===== src/rtl/seg_scan_capture_pkg.sv =====
// Shared 7-segment display definitions: hex glyphs, glyph decoder, scan FSM states.
package seg_scan_capture_pkg;

    localparam int unsigned NUM_DIGITS = 8;
    localparam int unsigned SEG_W      = 7;
    localparam int unsigned NIB_W      = 4;
    localparam int unsigned IDX_W      = 3;

    // Active-low glyphs, bit0 = a ... bit6 = g.
    localparam logic [SEG_W-1:0] GLYPH_0 = 7'h40;
    localparam logic [SEG_W-1:0] GLYPH_1 = 7'h79;
    localparam logic [SEG_W-1:0] GLYPH_2 = 7'h24;
    localparam logic [SEG_W-1:0] GLYPH_3 = 7'h30;
    localparam logic [SEG_W-1:0] GLYPH_4 = 7'h19;
    localparam logic [SEG_W-1:0] GLYPH_5 = 7'h12;
    localparam logic [SEG_W-1:0] GLYPH_6 = 7'h02;
    localparam logic [SEG_W-1:0] GLYPH_7 = 7'h78;
    localparam logic [SEG_W-1:0] GLYPH_8 = 7'h00;
    localparam logic [SEG_W-1:0] GLYPH_9 = 7'h10;
    localparam logic [SEG_W-1:0] GLYPH_A = 7'h08;
    localparam logic [SEG_W-1:0] GLYPH_B = 7'h03;
    localparam logic [SEG_W-1:0] GLYPH_C = 7'h46;
    localparam logic [SEG_W-1:0] GLYPH_D = 7'h21;
    localparam logic [SEG_W-1:0] GLYPH_E = 7'h06;
    localparam logic [SEG_W-1:0] GLYPH_F = 7'h0E;

    // Scan-tracking FSM states.
    typedef logic [1:0] state_t;
    localparam state_t ST_IDLE   = 2'd0;
    localparam state_t ST_SETTLE = 2'd1;
    localparam state_t ST_HOLD   = 2'd2;

    // Decoded digit: ok flags a legal glyph.
    typedef struct packed {
        logic             ok;
        logic [NIB_W-1:0] value;
    } hex_dec_t;

    // Inverse of the glyph encoding; unknown patterns (including blank) give {0, 4'h0}.
    function automatic hex_dec_t seg_to_hex(input logic [SEG_W-1:0] seg);
        hex_dec_t r;
        r.ok    = 1'b1;
        r.value = 4'h0;
        case (seg)
            GLYPH_0: r.value = 4'h0;
            GLYPH_1: r.value = 4'h1;
            GLYPH_2: r.value = 4'h2;
            GLYPH_3: r.value = 4'h3;
            GLYPH_4: r.value = 4'h4;
            GLYPH_5: r.value = 4'h5;
            GLYPH_6: r.value = 4'h6;
            GLYPH_7: r.value = 4'h7;
            GLYPH_8: r.value = 4'h8;
            GLYPH_9: r.value = 4'h9;
            GLYPH_A: r.value = 4'hA;
            GLYPH_B: r.value = 4'hB;
            GLYPH_C: r.value = 4'hC;
            GLYPH_D: r.value = 4'hD;
            GLYPH_E: r.value = 4'hE;
            GLYPH_F: r.value = 4'hF;
            default: r.ok    = 1'b0;
        endcase
        return r;
    endfunction

endpackage


===== src/rtl/sync_2ff.sv =====
// Parameterized-width two-flop synchronizer with a selectable reset value.
module sync_2ff #(
    parameter int unsigned       WIDTH   = 1,
    parameter logic [WIDTH-1:0]  RST_VAL = '0
) (
    input  logic             clk,
    input  logic             rst_n,
    input  logic [WIDTH-1:0] i_d,
    output logic [WIDTH-1:0] o_q
);

    logic [WIDTH-1:0] r_meta;
    logic [WIDTH-1:0] r_sync;

    // Two register stages to resolve metastability on asynchronous inputs.
    always_ff @(posedge clk or negedge rst_n) begin
        if (!rst_n) begin
            r_meta <= RST_VAL;
            r_sync <= RST_VAL;
        end else begin
            r_meta <= i_d;
            r_sync <= r_meta;
        end
    end

    assign o_q = r_sync;

endmodule


===== src/rtl/seg_scan_capture.sv =====
// Reconstructs the eight hex digits shown on a multiplexed active-low 7-segment display.
module seg_scan_capture
    import seg_scan_capture_pkg::*;
#(
    parameter int unsigned SETTLE_CYCLES  = 16,
    parameter int unsigned TIMEOUT_CYCLES = 2**20
) (
    input  logic        clk,
    input  logic        rst_n,
    input  logic [6:0]  segments,
    input  logic [7:0]  anodes,
    output logic [31:0] digits,
    output logic [7:0]  digit_ok,
    output logic        frame_valid,
    output logic        scan_err,
    output logic        stalled
);

    localparam int unsigned SW       = $clog2(SETTLE_CYCLES + 1);
    localparam int unsigned TW       = $clog2(TIMEOUT_CYCLES + 1);
    localparam int unsigned IN_W     = NUM_DIGITS + SEG_W;
    localparam bit          ONE_SHOT = (SETTLE_CYCLES <= 1);

    logic [IN_W-1:0]       w_sync;
    logic [NUM_DIGITS-1:0] w_an;
    logic [SEG_W-1:0]      w_seg;
    logic [3:0]            w_low_cnt;
    logic [IDX_W-1:0]      w_idx;
    logic                  w_valid;
    logic                  w_err;
    logic                  w_an_chg;
    logic                  w_seg_chg;
    logic [SW-1:0]         w_cnt_inc;
    hex_dec_t              w_dec;

    state_t                w_state_nx;
    logic [SW-1:0]         w_cnt_nx;
    logic                  w_cap;
    logic                  w_err_pulse;
    logic                  w_timeout_hit;
    logic [NUM_DIGITS-1:0] w_seen_nx;

    state_t                r_state;
    logic [SW-1:0]         r_cnt;
    logic [NUM_DIGITS-1:0] r_prev_an;
    logic [SEG_W-1:0]      r_prev_seg;
    logic                  r_prev_err;
    logic                  r_scan_err;

    logic [NUM_DIGITS-1:0][NIB_W-1:0] r_slot_val;
    logic [NUM_DIGITS-1:0]            r_slot_ok;
    logic [NUM_DIGITS-1:0]            r_seen;
    logic [31:0]                      r_digits;
    logic [NUM_DIGITS-1:0]            r_digit_ok;
    logic                             r_frame_valid;
    logic [TW-1:0]                    r_idle_cnt;
    logic                             r_stalled;

    // Synchronizers idle at all-ones so reset looks like a blank display, not an error.
    sync_2ff #(
        .WIDTH   (IN_W),
        .RST_VAL ({IN_W{1'b1}})
    ) u_sync (
        .clk   (clk),
        .rst_n (rst_n),
        .i_d   ({anodes, segments}),
        .o_q   (w_sync)
    );

    assign w_an  = w_sync[IN_W-1:SEG_W];
    assign w_seg = w_sync[SEG_W-1:0];

    // Window classification: count active anodes and locate the selected digit.
    always_comb begin
        w_low_cnt = 4'd0;
        w_idx     = '0;
        for (int i = 0; i < int'(NUM_DIGITS); i++) begin
            if (!w_an[i]) begin
                w_low_cnt = w_low_cnt + 4'd1;
                w_idx     = IDX_W'(i);
            end
        end
    end

    assign w_valid   = (w_low_cnt == 4'd1);
    assign w_err     = (w_low_cnt > 4'd1);
    assign w_an_chg  = (w_an != r_prev_an);
    assign w_seg_chg = (w_seg != r_prev_seg);
    assign w_cnt_inc = r_cnt + SW'(1);
    assign w_dec     = seg_to_hex(w_seg);

    // Scan FSM next state: settle on a stable window, capture once, hold until the anode moves.
    always_comb begin
        w_state_nx  = r_state;
        w_cnt_nx    = r_cnt;
        w_cap       = 1'b0;
        w_err_pulse = w_err && !r_prev_err;
        case (r_state)
            ST_IDLE: begin
                if (w_valid) begin
                    w_cnt_nx   = SW'(1);
                    w_cap      = ONE_SHOT;
                    w_state_nx = ONE_SHOT ? ST_HOLD : ST_SETTLE;
                end
            end
            ST_SETTLE: begin
                if (w_an_chg || w_seg_chg) begin
                    if (w_valid) begin
                        w_cnt_nx   = SW'(1);
                        w_cap      = ONE_SHOT;
                        w_state_nx = ONE_SHOT ? ST_HOLD : ST_SETTLE;
                    end else begin
                        w_cnt_nx   = '0;
                        w_state_nx = ST_IDLE;
                    end
                end else begin
                    w_cnt_nx = w_cnt_inc;
                    if (w_cnt_inc == SW'(SETTLE_CYCLES)) begin
                        w_cap      = 1'b1;
                        w_state_nx = ST_HOLD;
                    end
                end
            end
            ST_HOLD: begin
                if (w_an_chg) begin
                    if (w_valid) begin
                        w_cnt_nx   = SW'(1);
                        w_cap      = ONE_SHOT;
                        w_state_nx = ONE_SHOT ? ST_HOLD : ST_SETTLE;
                    end else begin
                        w_cnt_nx   = '0;
                        w_state_nx = ST_IDLE;
                    end
                end
            end
            default: begin
                w_cnt_nx   = '0;
                w_state_nx = ST_IDLE;
            end
        endcase
    end

    // FSM state, previous-sample history and error pulse registers.
    always_ff @(posedge clk or negedge rst_n) begin
        if (!rst_n) begin
            r_state    <= ST_IDLE;
            r_cnt      <= '0;
            r_prev_an  <= '1;
            r_prev_seg <= '1;
            r_prev_err <= 1'b0;
            r_scan_err <= 1'b0;
        end else begin
            r_state    <= w_state_nx;
            r_cnt      <= w_cnt_nx;
            r_prev_an  <= w_an;
            r_prev_seg <= w_seg;
            r_prev_err <= w_err;
            r_scan_err <= w_err_pulse;
        end
    end

    assign w_timeout_hit = !w_cap && (r_idle_cnt == TW'(TIMEOUT_CYCLES - 1));

    // Seen mask: cleared by a frame emit or a timeout, then the current capture is added.
    always_comb begin
        w_seen_nx = r_seen;
        if ((r_seen == '1) || w_timeout_hit) begin
            w_seen_nx = '0;
        end
        if (w_cap) begin
            w_seen_nx[w_idx] = 1'b1;
        end
    end

    // Digit slots, frame output, idle timeout and stall flag.
    always_ff @(posedge clk or negedge rst_n) begin
        if (!rst_n) begin
            r_slot_val    <= '0;
            r_slot_ok     <= '0;
            r_seen        <= '0;
            r_digits      <= '0;
            r_digit_ok    <= '0;
            r_frame_valid <= 1'b0;
            r_idle_cnt    <= '0;
            r_stalled     <= 1'b0;
        end else begin
            r_frame_valid <= 1'b0;
            r_seen        <= w_seen_nx;
            if (w_cap) begin
                r_slot_val[w_idx] <= w_dec.value;
                r_slot_ok[w_idx]  <= w_dec.ok;
            end
            if (r_seen == '1) begin
                r_digits      <= r_slot_val;
                r_digit_ok    <= r_slot_ok;
                r_frame_valid <= 1'b1;
            end
            if (w_cap) begin
                r_idle_cnt <= '0;
                r_stalled  <= 1'b0;
            end else if (r_idle_cnt != TW'(TIMEOUT_CYCLES)) begin
                r_idle_cnt <= r_idle_cnt + TW'(1);
                if (w_timeout_hit) begin
                    r_stalled <= 1'b1;
                end
            end
        end
    end

    assign digits      = r_digits;
    assign digit_ok    = r_digit_ok;
    assign frame_valid = r_frame_valid;
    assign scan_err    = r_scan_err;
    assign stalled     = r_stalled;

endmodule


===== config.mk =====
export PLATFORM = ihp-sg13g2
export DESIGN_NAME = seg_scan_capture
export DESIGN_NICKNAME = d
export VERILOG_FILES = /design/src/rtl/seg_scan_capture_pkg.sv /design/src/rtl/sync_2ff.sv /design/src/rtl/seg_scan_capture.sv
export SDC_FILE = /design/constraint.sdc
export NUM_CORES = 1
export LEC_CHECK = 0
export ABC_AREA = 1
export BUFFER_PORTS_ARGS = -buffer_cell sg13g2_buf_2
export CORE_AREA = 22 22 203 206
export DETAILED_ROUTE_END_ITERATION = 8
export DIE_AREA = 0 0 225 228
export MAX_ROUTING_LAYER = Metal4
export PLACE_DENSITY = 0.61
export SETUP_SLACK_MARGIN = 0.5
export SYNTH_ARGS = -nofsm -noshare
export SYNTH_HDL_FRONTEND = slang
export SYNTH_HIERARCHICAL = 1
export SYNTH_SLANG_ARGS = --single-unit

===== constraint.sdc =====
create_clock -name clk -period 1.53 [get_ports clk]
set_clock_uncertainty 0.05 [all_clocks]
set_input_delay 0.0765 -clock clk [delete_from_list [all_inputs] [get_ports clk]]
set_output_delay 0.0765 -clock clk [all_outputs]
set_load 0.02 [all_outputs]

==> impl_metrics.yaml, run 1 <==
outcome:
  outcome: "finished with violations"
  violations: "fanout limit, setup timing"
global_routing:
  use_metal2: 0.140
  grt_use_metal3: 0.0927
  grt_pass1_vias: 5464
  track_usage: 0.0789
  antenna_found_initial: 0
  grt_max_degree: 17
  grt_overflow: 0
  grt.busiest_layer: "Metal2"
  grtUsagemetal4: 0.000348
  grt_pass1_wl_mm: 34.0
setup_path:
  cp.arrival_ns: 1.91
  max_stage_delay_ns: 0.18
  path_cells: "inv_2, nand2_2, o21ai_1, nor3_1, nand3_1, nor3_2, and2_2, nand3b_1, buf_1, nor4_2, nand3_1, buf_4, inv_8, nand2_1, nand2_1"
  cp_slowest_cell: "dfrbpq_1"
  regToRegSetupSlack_ns: -0.18
  critPathTopFamily: "simple AND/OR/NAND/NOR gates"
  rr_worst_depth: 15
  startpoint_type: "register"
  path_buf_inv: 4
  cp_num_cells: 15
  critPathCapture: "r_slot_val[14]"
  r2r-end: "r_slot_val[14]"
  cp_max_fo: 7
  crit_start: "u_sync/o_q[6]"
  r2r-start: "u_sync/o_q[6]"
  crit_path_end_kind: "register"
  crit_type: "register to register"
  crit_required_ns: 1.73
cells_and_area:
  final_cell_count_no_fill: 913
  syn_to_final_growth_pct: 27.4
  layout-drive-gt1-share: 0.264
  num-fill-cells: 1855
  diodes: 0
  nets: 926
yosys:
  synth_fp_nets: 694
  muxShareOfSynthArea: 0.0566
  synth_comb_area_leader: "simple AND/OR/NAND/NOR gates"
  mappedNetlistArea_um2: 12800
  synthTopCellsByArea: "dfrbpq_1 63%, nand2_1 8.0%, mux2_1 5.7%, nor2_1 2.5%, inv_1 2.3%"
  synth_xor_area_frac: 0.0125
  synth_seq_area_share: 0.631
  synth-simple-area-share: 0.196
  synth_largest_area_cell: "dfrbpq_1"
  synth_cells: 677
  synth_seq_cells: 165
  synth_compound_area_frac: 0.0342
  yosysUniqueCellTypes: 33
  yosys_warnings: 4
  synth.avg_cell_area_um2: 18.9
  yosysTopAreaCellShare: 0.631
detailed_routing:
  drt-total-wl_mm: 21.0
  drc_errors: 0
  vias: 5052
  wl_per_cell_um: 23.0
  antenna_left: 0
  drt_iter0_markers: 119
  viasPerCell: 5.53
  firstDrtPassIters: 4
power:
  pwr-share-seq: 0.547
  clkPwrFrac: 0.415
  p_int_mw: 9.18
  p_leak_nw: 1140
  p_sw_mw: 1.64
  p_per_area_nw_per_um2: 663
  ir_drop_mv: 19.4
  combPwrFrac: 0.038
  swShare: 0.152
sta:
  fin_ws_ns: -0.176
  worst_pin_slew_ns: 0.234
  setup_violations: 66
  drv_fanout: 1
  timing.hold.ws_ns: 0.124
  timing.final.crit_period_ns: 1.71
  rsz0062_at_grt: "yes"
  setup_tns_ns: -7.46
  hold_viol: 0
  slew_viol_final: 0
  max_freq_mhz: 586
  max-slew-margin-rel: 0.907
  finalCritPeriodShare: 1.12
clocking:
  clk-insertion-delay-late_ns: 0.37
  htreeDepth: 5
  cts-root-buf: "buf_8"
  clock_sinks: 165
  clockBufferDepth: 3
  cts_buffers: 49
  cts_tree: "done"
  path_clk_slew_ns: 0.03
min_path:
  hp-class: "input pin to register"
die:
  row_count: 48
  die_w_um: 225
  die_y_um: 228
  well_tap_count: 0
  ios: 60
  coreArea_um2: 32700
  fp.dieArea_um2: 51300
  start_util: 0.391
placed_design:
  place_inst: 823
  io_buffers: 59
  pre_cts_ws_ns: -0.137
  hpwl_mm: 15.6
  finalWeightedCongestion: 0.629
job:
  drv_cap: 0
[through the flow]
step	cell area, µm²	total power [mW]	utilization
finish	16300	10.8	0.499
global route	16300	11.1	0.499
CTS	16100	10.9	0.491
detailed placement	14000	6.33	0.428
global placement	14000	6.33	0.428
floorplan	12900	6.16	-
[worst min-delay path by stage]
stage | start | to | depth (start not counted)
after floorplan | segments[0] | u_sync/r_meta[0] | 1
after global placement | u_sync/r_meta[1] | u_sync/o_q[1] | 0
after detailed placement | u_sync/r_meta[1] | u_sync/o_q[1] | 0
after CTS | segments[0] | u_sync/r_meta[0] | 3
after global routing | segments[4] | u_sync/r_meta[4] | 3
final | segments[0] | u_sync/r_meta[0] | 3
[area by class of cell]
| cell class | instances | area, µm² | share of cell area |
|---|---|---|---|
| sequential | 165 | 8090 | 0.495 |
| inverter | 93 | 615 | 0.0377 |
| multi-input combinational | 398 | 3980 | 0.244 |
| clock buffer | 50 | 1510 | 0.0925 |
| timing repair buffer | 202 | 2100 | 0.129 |
| clock inverter | 5 | 27.2 | 0.00167 |
[power groups by stage]
stage / clock [mW] / combinational, mW / sequential (mW)
floorplan: 0 / 0.197 / 5.96
global placement: 0 / 0.366 / 5.96
detailed placement: 0 / 0.369 / 5.96
CTS: 4.55 / 0.409 / 5.92
global route: 4.75 / 0.457 / 5.92
finish: 4.50 / 0.407 / 5.92
[layout by cell type, fill, tap and decap left out, drive strengths merged]
master       instances
a21oi               19
a22oi                2
and2                 3
and3                 2
and4                 2
buf                236
dfrbpq             165
dlygate4sd3         16
inv                 98
mux2                40
nand2              147
nand2b               2
nand3               28
nand3b               4
nand4                8
nor2                47
nor2b                9
nor3                31
nor4                16
o21ai               27
xnor2                4
xor2                 7
[Yosys cell counts]
master and count:
nor4_2 2, nand3_1 28, nand2b_1 2, a21oi_1 19
and4_1 2, and2_2 1, nand4_1 8, nor2_1 44
o21ai_1 27, xnor2_1 4, buf_16 1, and2_1 2
inv_2 35, nor3_2 2, nand2_1 141, inv_1 55
nor3_1 29, nor2b_1 6, dfrbpq_1 165, buf_8 3
buf_1 7, nor2_2 3, a22oi_1 2, buf_4 5
and3_1 2, nand2_2 6, nand3b_1 4, inv_8 3
nor2b_2 3, xor2_1 7, mux2_1 40, nor4_1 14
buf_2 5
[registers in the layout (all words and copies together) (netlist names), 2 cells and up]
register	count
digit_ok	8
digits	32
r_cnt	5
r_idle_cnt	21
r_prev_an	8
r_prev_seg	7
r_seen	8
r_slot_ok	8
r_slot_val	32
r_state	2
u_sync/o_q	15
u_sync/r_meta	15
[worst min-delay path, delay by kind of cell]
family	cells	cell delay, ns
buf+inv	3	0.43
[metal layers]
metal | part of all wire | wire length (µm) | up-vias
Metal1 | - | - | 2797
Metal2 | 0.54 | 11400 | 2208
Metal3 | 0.45 | 9380 | 47
Metal4 | 0.011 | 226 | 0
Metal5 | 0 | 0 | -
[kinds of logic (layout without fill, tap and decap cells)]
group                  Yosys count  in the layout
AND/OR/NAND/NOR                299            299
flip-flops                     165            165
buffers and inverters          114            350
AO/OA/AOI/OAI                   48             48
multiplexers                    40             40
XOR/XNOR                        11             11
[repair_timing]
| action | in CTS | in global routing |
|---|---|---|
| hold endpoints to repair | 16 | 0 |
| hold buffers | 16 | 0 |
| setup buffers | 14 | 5 |
| endpoints found under the setup margin | 118 | 124 |
| pin swaps | 10 | 7 |
| resized for setup | 36 | 25 |
No activity file was read; power rests on OpenSTA's default activity.
==> inputs of run 2 (changes only) <==
--- a/config.mk
+++ b/config.mk
@@ -13,3 +13,3 @@
 export MAX_ROUTING_LAYER = Metal4
-export PLACE_DENSITY = 0.61
+export PLACE_DENSITY = 0.59
 export SETUP_SLACK_MARGIN = 0.5
==> constraint.sdc (replaced) <==
create_clock -name clk -period 1.95 [get_ports clk]
set_clock_uncertainty 0.05 [all_clocks]
set_input_delay 0.2925 -clock clk [delete_from_list [all_inputs] [get_ports clk]]
set_output_delay 0.2925 -clock clk [all_outputs]
set_load 0.02 [all_outputs]
==> impl_metrics.yaml, run 2 (same netlist as run 1, synthesis figures left out) <==
outcome:
  violations: "fanout limit"
  outcome: "finished with violations"
sta:
  max_freq_mhz: 573
  worst_pin_slew_ns: 0.352
  hold_viol: 0
  finalCritPeriodShare: 0.895
  timing.hold.ws_ns: 0.140
  timing.final.crit_period_ns: 1.75
  setup_violations: 0
  drv_fanout: 1
  max-slew-margin-rel: 0.860
  slew_viol_final: 0
  rsz0062_at_grt: "yes"
setup_path:
  startpoint_type: "register"
  cp_max_fo: 8
  cp.arrival_ns: 1.95
  max_stage_delay_ns: 0.17
  path_buf_inv: 5
  r2r-start: "u_sync/o_q[12]"
  critPathTopFamily: "simple AND/OR/NAND/NOR gates"
  r2r-end: "r_slot_val[5]"
  crit_type: "register to register"
  rr_worst_depth: 14
  crit_path_end_kind: "register"
  path_cells: "inv_2, xor2_1, nand4_1, nor4_2, and2_2, nand3b_1, buf_4, nor4_2, buf_2, nand3_1, buf_8, inv_8, nand2_2, nand2_2"
  regToRegSetupSlack_ns: 0.20
  crit_required_ns: 2.15
  cp_slowest_cell: "dfrbpq_1"
global_routing:
  grt_max_degree: 17
  grt_pass1_vias: 5398
  antenna_found_initial: 0
  grt_overflow: 0
  grt_pass1_wl_mm: 35.0
  track_usage: 0.0810
clocking:
  clock_sinks: 165
  htreeDepth: 5
  clk-insertion-delay-late_ns: 0.37
  path_clk_slew_ns: 0.03
  cts-root-buf: "buf_8"
  cts_buffers: 49
  clockBufferDepth: 3
  cts_tree: "done"
detailed_routing:
  antenna_left: 0
  drt-total-wl_mm: 22.1
  drt_iter0_markers: 176
  wl_metal2_mm: 12.1
  drc_errors: 0
  firstDrtPassIters: 4
  vias: 5202
  wl_per_cell_um: 24.8
  metal3_length_mm: 9.41
  viasPerCell: 5.84
  wl_metal4_um: 593
die:
  coreArea_um2: 32700
  die_w_um: 225
  start_util: 0.391
  ios: 60
  die_y_um: 228
  well_tap_count: 0
  fp.dieArea_um2: 51300
  row_count: 48
placed_design:
  io_buffers: 59
  hpwl_mm: 15.5
  finalWeightedCongestion: 0.630
cells_and_area:
  nets: 905
  fin_util: 0.495
  syn_to_final_growth_pct: 26.4
  num-fill-cells: 1854
  final_common_cell: "dfrbpq_1"
  diodes: 0
  layout-drive-gt1-share: 0.306
  mostFrequentLayoutCells: "163 x dfrbpq_1, 86 x nand2_1, 76 x buf_2"
min_path:
  hold_path_end: "u_sync/o_q[1]"
  hold_path.startpoint: "u_sync/r_meta[1]"
  holdPathStages: 0
  hp-class: "register to register"
power:
  p_leak_nw: 1150
  ir_drop_mv: 8.31
  p_per_area_nw_per_um2: 523
job:
  drv_cap: 0
run 2: stage by stage:
step                      setup TNS [ns]  std cells  setup slack [ns]  power [mW]  cell area [µm²]
after floorplan                        0        677             0.370        4.83            12900
after global placement                 0        764             0.146        4.92            13500
after detailed placement      -0.0000702        764        -0.0000702        4.93            13500
after CTS                              0        872             0.197        8.51            15900
after global routing                   0        891            0.0296        8.72            16200
final                                  0        891             0.204        8.47            16200
run 2: how the worst max path moves through the flow:
stage | startpoint | cells past startpoint | to
after global routing | u_sync/o_q[6] | 16 | r_slot_ok[1]
after detailed placement | u_sync/o_q[6] | 12 | r_slot_val[19]
final | u_sync/o_q[12] | 14 | r_slot_val[5]
after floorplan | u_sync/o_q[12] | 13 | r_slot_ok[3]
after CTS | u_sync/o_q[6] | 16 | r_slot_val[4]
after global placement | u_sync/o_q[12] | 11 | r_slot_val[17]
run 2: worst register-to-register path: cells and delay by family, from the launching register on:
| family | cells | stage delay, ns |
|---|---|---|
| AND/OR/NAND/NOR | 8 | 0.80 |
| flip-flops | 1 | 0.17 |
| XOR/XNOR | 1 | 0.14 |
| buffers and inverters | 5 | 0.47 |
run 2: final cells by class:
cell class,count,area (µm²),area share
Clock buffer,49,1500,0.0928
Timing Repair Buffer,181,1830,0.113
Multi-Input combinational cell,398,4140,0.255
Clock inverter,5,27.2,0.00168
Sequential cell,165,8090,0.499
Inverter,93,622,0.0384
run 2: metal layers:
metal | share of wire | track usage | vias up
Metal2 | 0.55 | 0.147 | 2354
Metal1 | - | - | 2750
Metal5 | 0 | - | -
Metal4 | 0.027 | 0.00209 | 0
Metal3 | 0.43 | 0.0912 | 98
run 2: report_power, final:
group	internal (mW)	switching [mW]
logic	0.112	0.183
registers	4.62	0.0219
clock network	2.44	1.09
run 2: repair_timing:
| item | in CTS | in global routing |
|---|---|---|
| setup buffers | 39 | 19 |
| gates resized for setup | 69 | 41 |
| hold buffers | 15 | 0 |
| endpoints found under the setup margin | 75 | 79 |
| pin swaps | 16 | 27 |
| endpoints found under the hold margin | 15 | 0 |
==> inputs of run 3 (changes only) <==
- CTS_BUF_LIST: default -> sg13g2_buf_16
==> impl_metrics.yaml, run 3 (same netlist as run 1, synthesis figures left out) <==
die:
  start_util: 0.391
  row_count: 48
  coreArea_um2: 32700
  die_y_um: 228
  fp.dieArea_um2: 51300
  die_w_um: 225
  ios: 60
  well_tap_count: 0
setup_path:
  cp_max_fo: 4
  max_stage_delay_ns: 0.19
  crit_required_ns: 2.07
  startpoint_type: "register"
  crit_type: "register to register"
  cpMostUsedCell: "buf_1"
  cp.arrival_ns: 1.90
  crit_path_end_kind: "register"
  path_cells: "inv_4, buf_1, buf_1, buf_1, buf_2, nor3_1, inv_1, nor3_1, a21oi_1, nand2_1, nor3_2, nand4_1, buf_2, buf_1, nand2_2, nand2_2"
  cp_slowest_cell: "dfrbpq_2"
detailed_routing:
  wl_per_cell_um: 25.2
  vias: 5090
  antenna_left: 0
  firstDrtPassIters: 4
  wl_metal4_um: 834
  drc_errors: 0
  viasPerCell: 5.84
  wl_metal2_mm: 11.7
  metal3_length_mm: 9.33
  drt_iter0_markers: 221
  drt-total-wl_mm: 21.9
power:
  p_leak_nw: 1140
  ir_drop_mv: 13.8
  p_int_mw: 8.37
  total_power_mw: 9.87
  pwr-share-seq: 0.471
  p_sw_mw: 1.50
  combPwrFrac: 0.028
  swShare: 0.152
  clkPwrFrac: 0.501
  p_per_area_nw_per_um2: 592
cells_and_area:
  final_common_cell: "dfrbpq_1"
  layout-drive-gt1-share: 0.321
  nets: 885
  num-fill-cells: 1791
  fin_util: 0.509
  syn_to_final_growth_pct: 30.1
  mostFrequentLayoutCells: "163 x dfrbpq_1, 80 x nand2_1, 76 x buf_2"
  diodes: 0
  final_cell_area_um2: 16700
clocking:
  path_clk_slew_ns: 0.02
  cts-root-buf: "buf_16"
  cts_buffers: 49
  clock_sinks: 165
  cts_hold_buf: 0
  htreeDepth: 5
  clockBufferDepth: 3
  clk-insertion-delay-late_ns: 0.29
  cts_tree: "done"
sta:
  hold_viol: 0
  rsz0062_at_grt: "yes"
  timing.final.crit_period_ns: 1.78
  max-slew-margin-rel: 0.849
  slew_viol_final: 0
  worst_pin_slew_ns: 0.379
  fin_ws_ns: 0.171
  finalCritPeriodShare: 0.912
  drv_fanout: 1
  setup_violations: 0
  max_freq_mhz: 562
placed_design:
  hpwl_mm: 15.5
  pre_cts_ws_ns: -0.0000702
  finalWeightedCongestion: 0.630
  placed_area_um2: 13500
  io_buffers: 59
global_routing:
  grt.busiest_layer: "Metal2"
  grt_pass1_wl_mm: 34.7
  antenna_found_initial: 0
  grt_use_metal3: 0.0898
  grt_overflow: 0
  track_usage: 0.0805
  grt_pass1_vias: 5338
  grt_max_degree: 17
  grtUsagemetal4: 0.00270
  use_metal2: 0.146
job:
  drv_cap: 0
outcome:
  outcome: "finished with violations"
  violations: "fanout limit"
min_path:
  hp-class: "input pin to register"
-- run 3: cell type report --
cell class,instances,area (µm²),share of cell area
multi-input cells,398,4160,0.249
flip-flops and latches,165,8090,0.485
clock buffers,49,2220,0.133
inverters,93,624,0.0374
repair buffers,161,1560,0.0936
clock inverters,5,27.2,0.00163
-- run 3: stage by stage --
step / hold WS [ns] / setup TNS [ns] / cells
6_report: 0.0653 / 0 / 871
5_1_grt: 0.0323 / 0 / 871
4_1_cts: 0.0375 / 0 / 855
3_5_place_dp: 0.134 / -0.0000702 / 764
3_3_place_gp: 0.134 / 0 / 764
2_1_floorplan: 0.134 / 0 / 677
-- run 3: final timing paths --
kind | startpoint | endpoint | slack, ns | depth (start not counted)
worst max-delay path | u_sync/o_q[6] | r_slot_ok[2] | 0.17 | 16
worst min-delay path | segments[1] | u_sync/r_meta[1] | 0.07 | 2
worst max register to register | u_sync/o_q[6] | r_slot_ok[2] | 0.17 | 16
worst min register to register | u_sync/r_meta[1] | u_sync/o_q[1] | 0.14 | 0
max in group asynchronous | rst_n | r_prev_an[6] | 1.06 | 4
min in group asynchronous | rst_n | r_slot_val[5] | 0.38 | 2
-- run 3: repair_timing --
item | CTS | global route
gates cloned | 0 | 0
pin swaps | 19 | 26
resized for setup | 70 | 50
endpoints found under the setup margin | 75 | 79
setup buffers | 37 | 16
-- run 3: power groups by stage --
stage                     logic, mW  registers, mW  clock network [mW]
final                         0.277           4.65                4.94
after detailed placement      0.252           4.68                   0
after floorplan               0.154           4.68                   0
after global routing          0.312           4.66                5.14
after global placement        0.245           4.68                   0
after CTS                     0.272           4.65                4.99
-- run 3: worst max-delay path, delay by kind of cell (launching register included) --
kind,cells,cell delay (ns)
buffers and inverters,8,0.68
and+or+nand+nor,7,0.65
DFF,1,0.19
AOI/OAI and AO/OA,1,0.08
-- run 3: metal layers --
| layer | part of all wire | vias up |
|---|---|---|
| Metal5 | 0 | - |
| Metal4 | 0.038 | 0 |
| Metal3 | 0.43 | 105 |
| Metal2 | 0.54 | 2272 |
| Metal1 | - | 2713 |
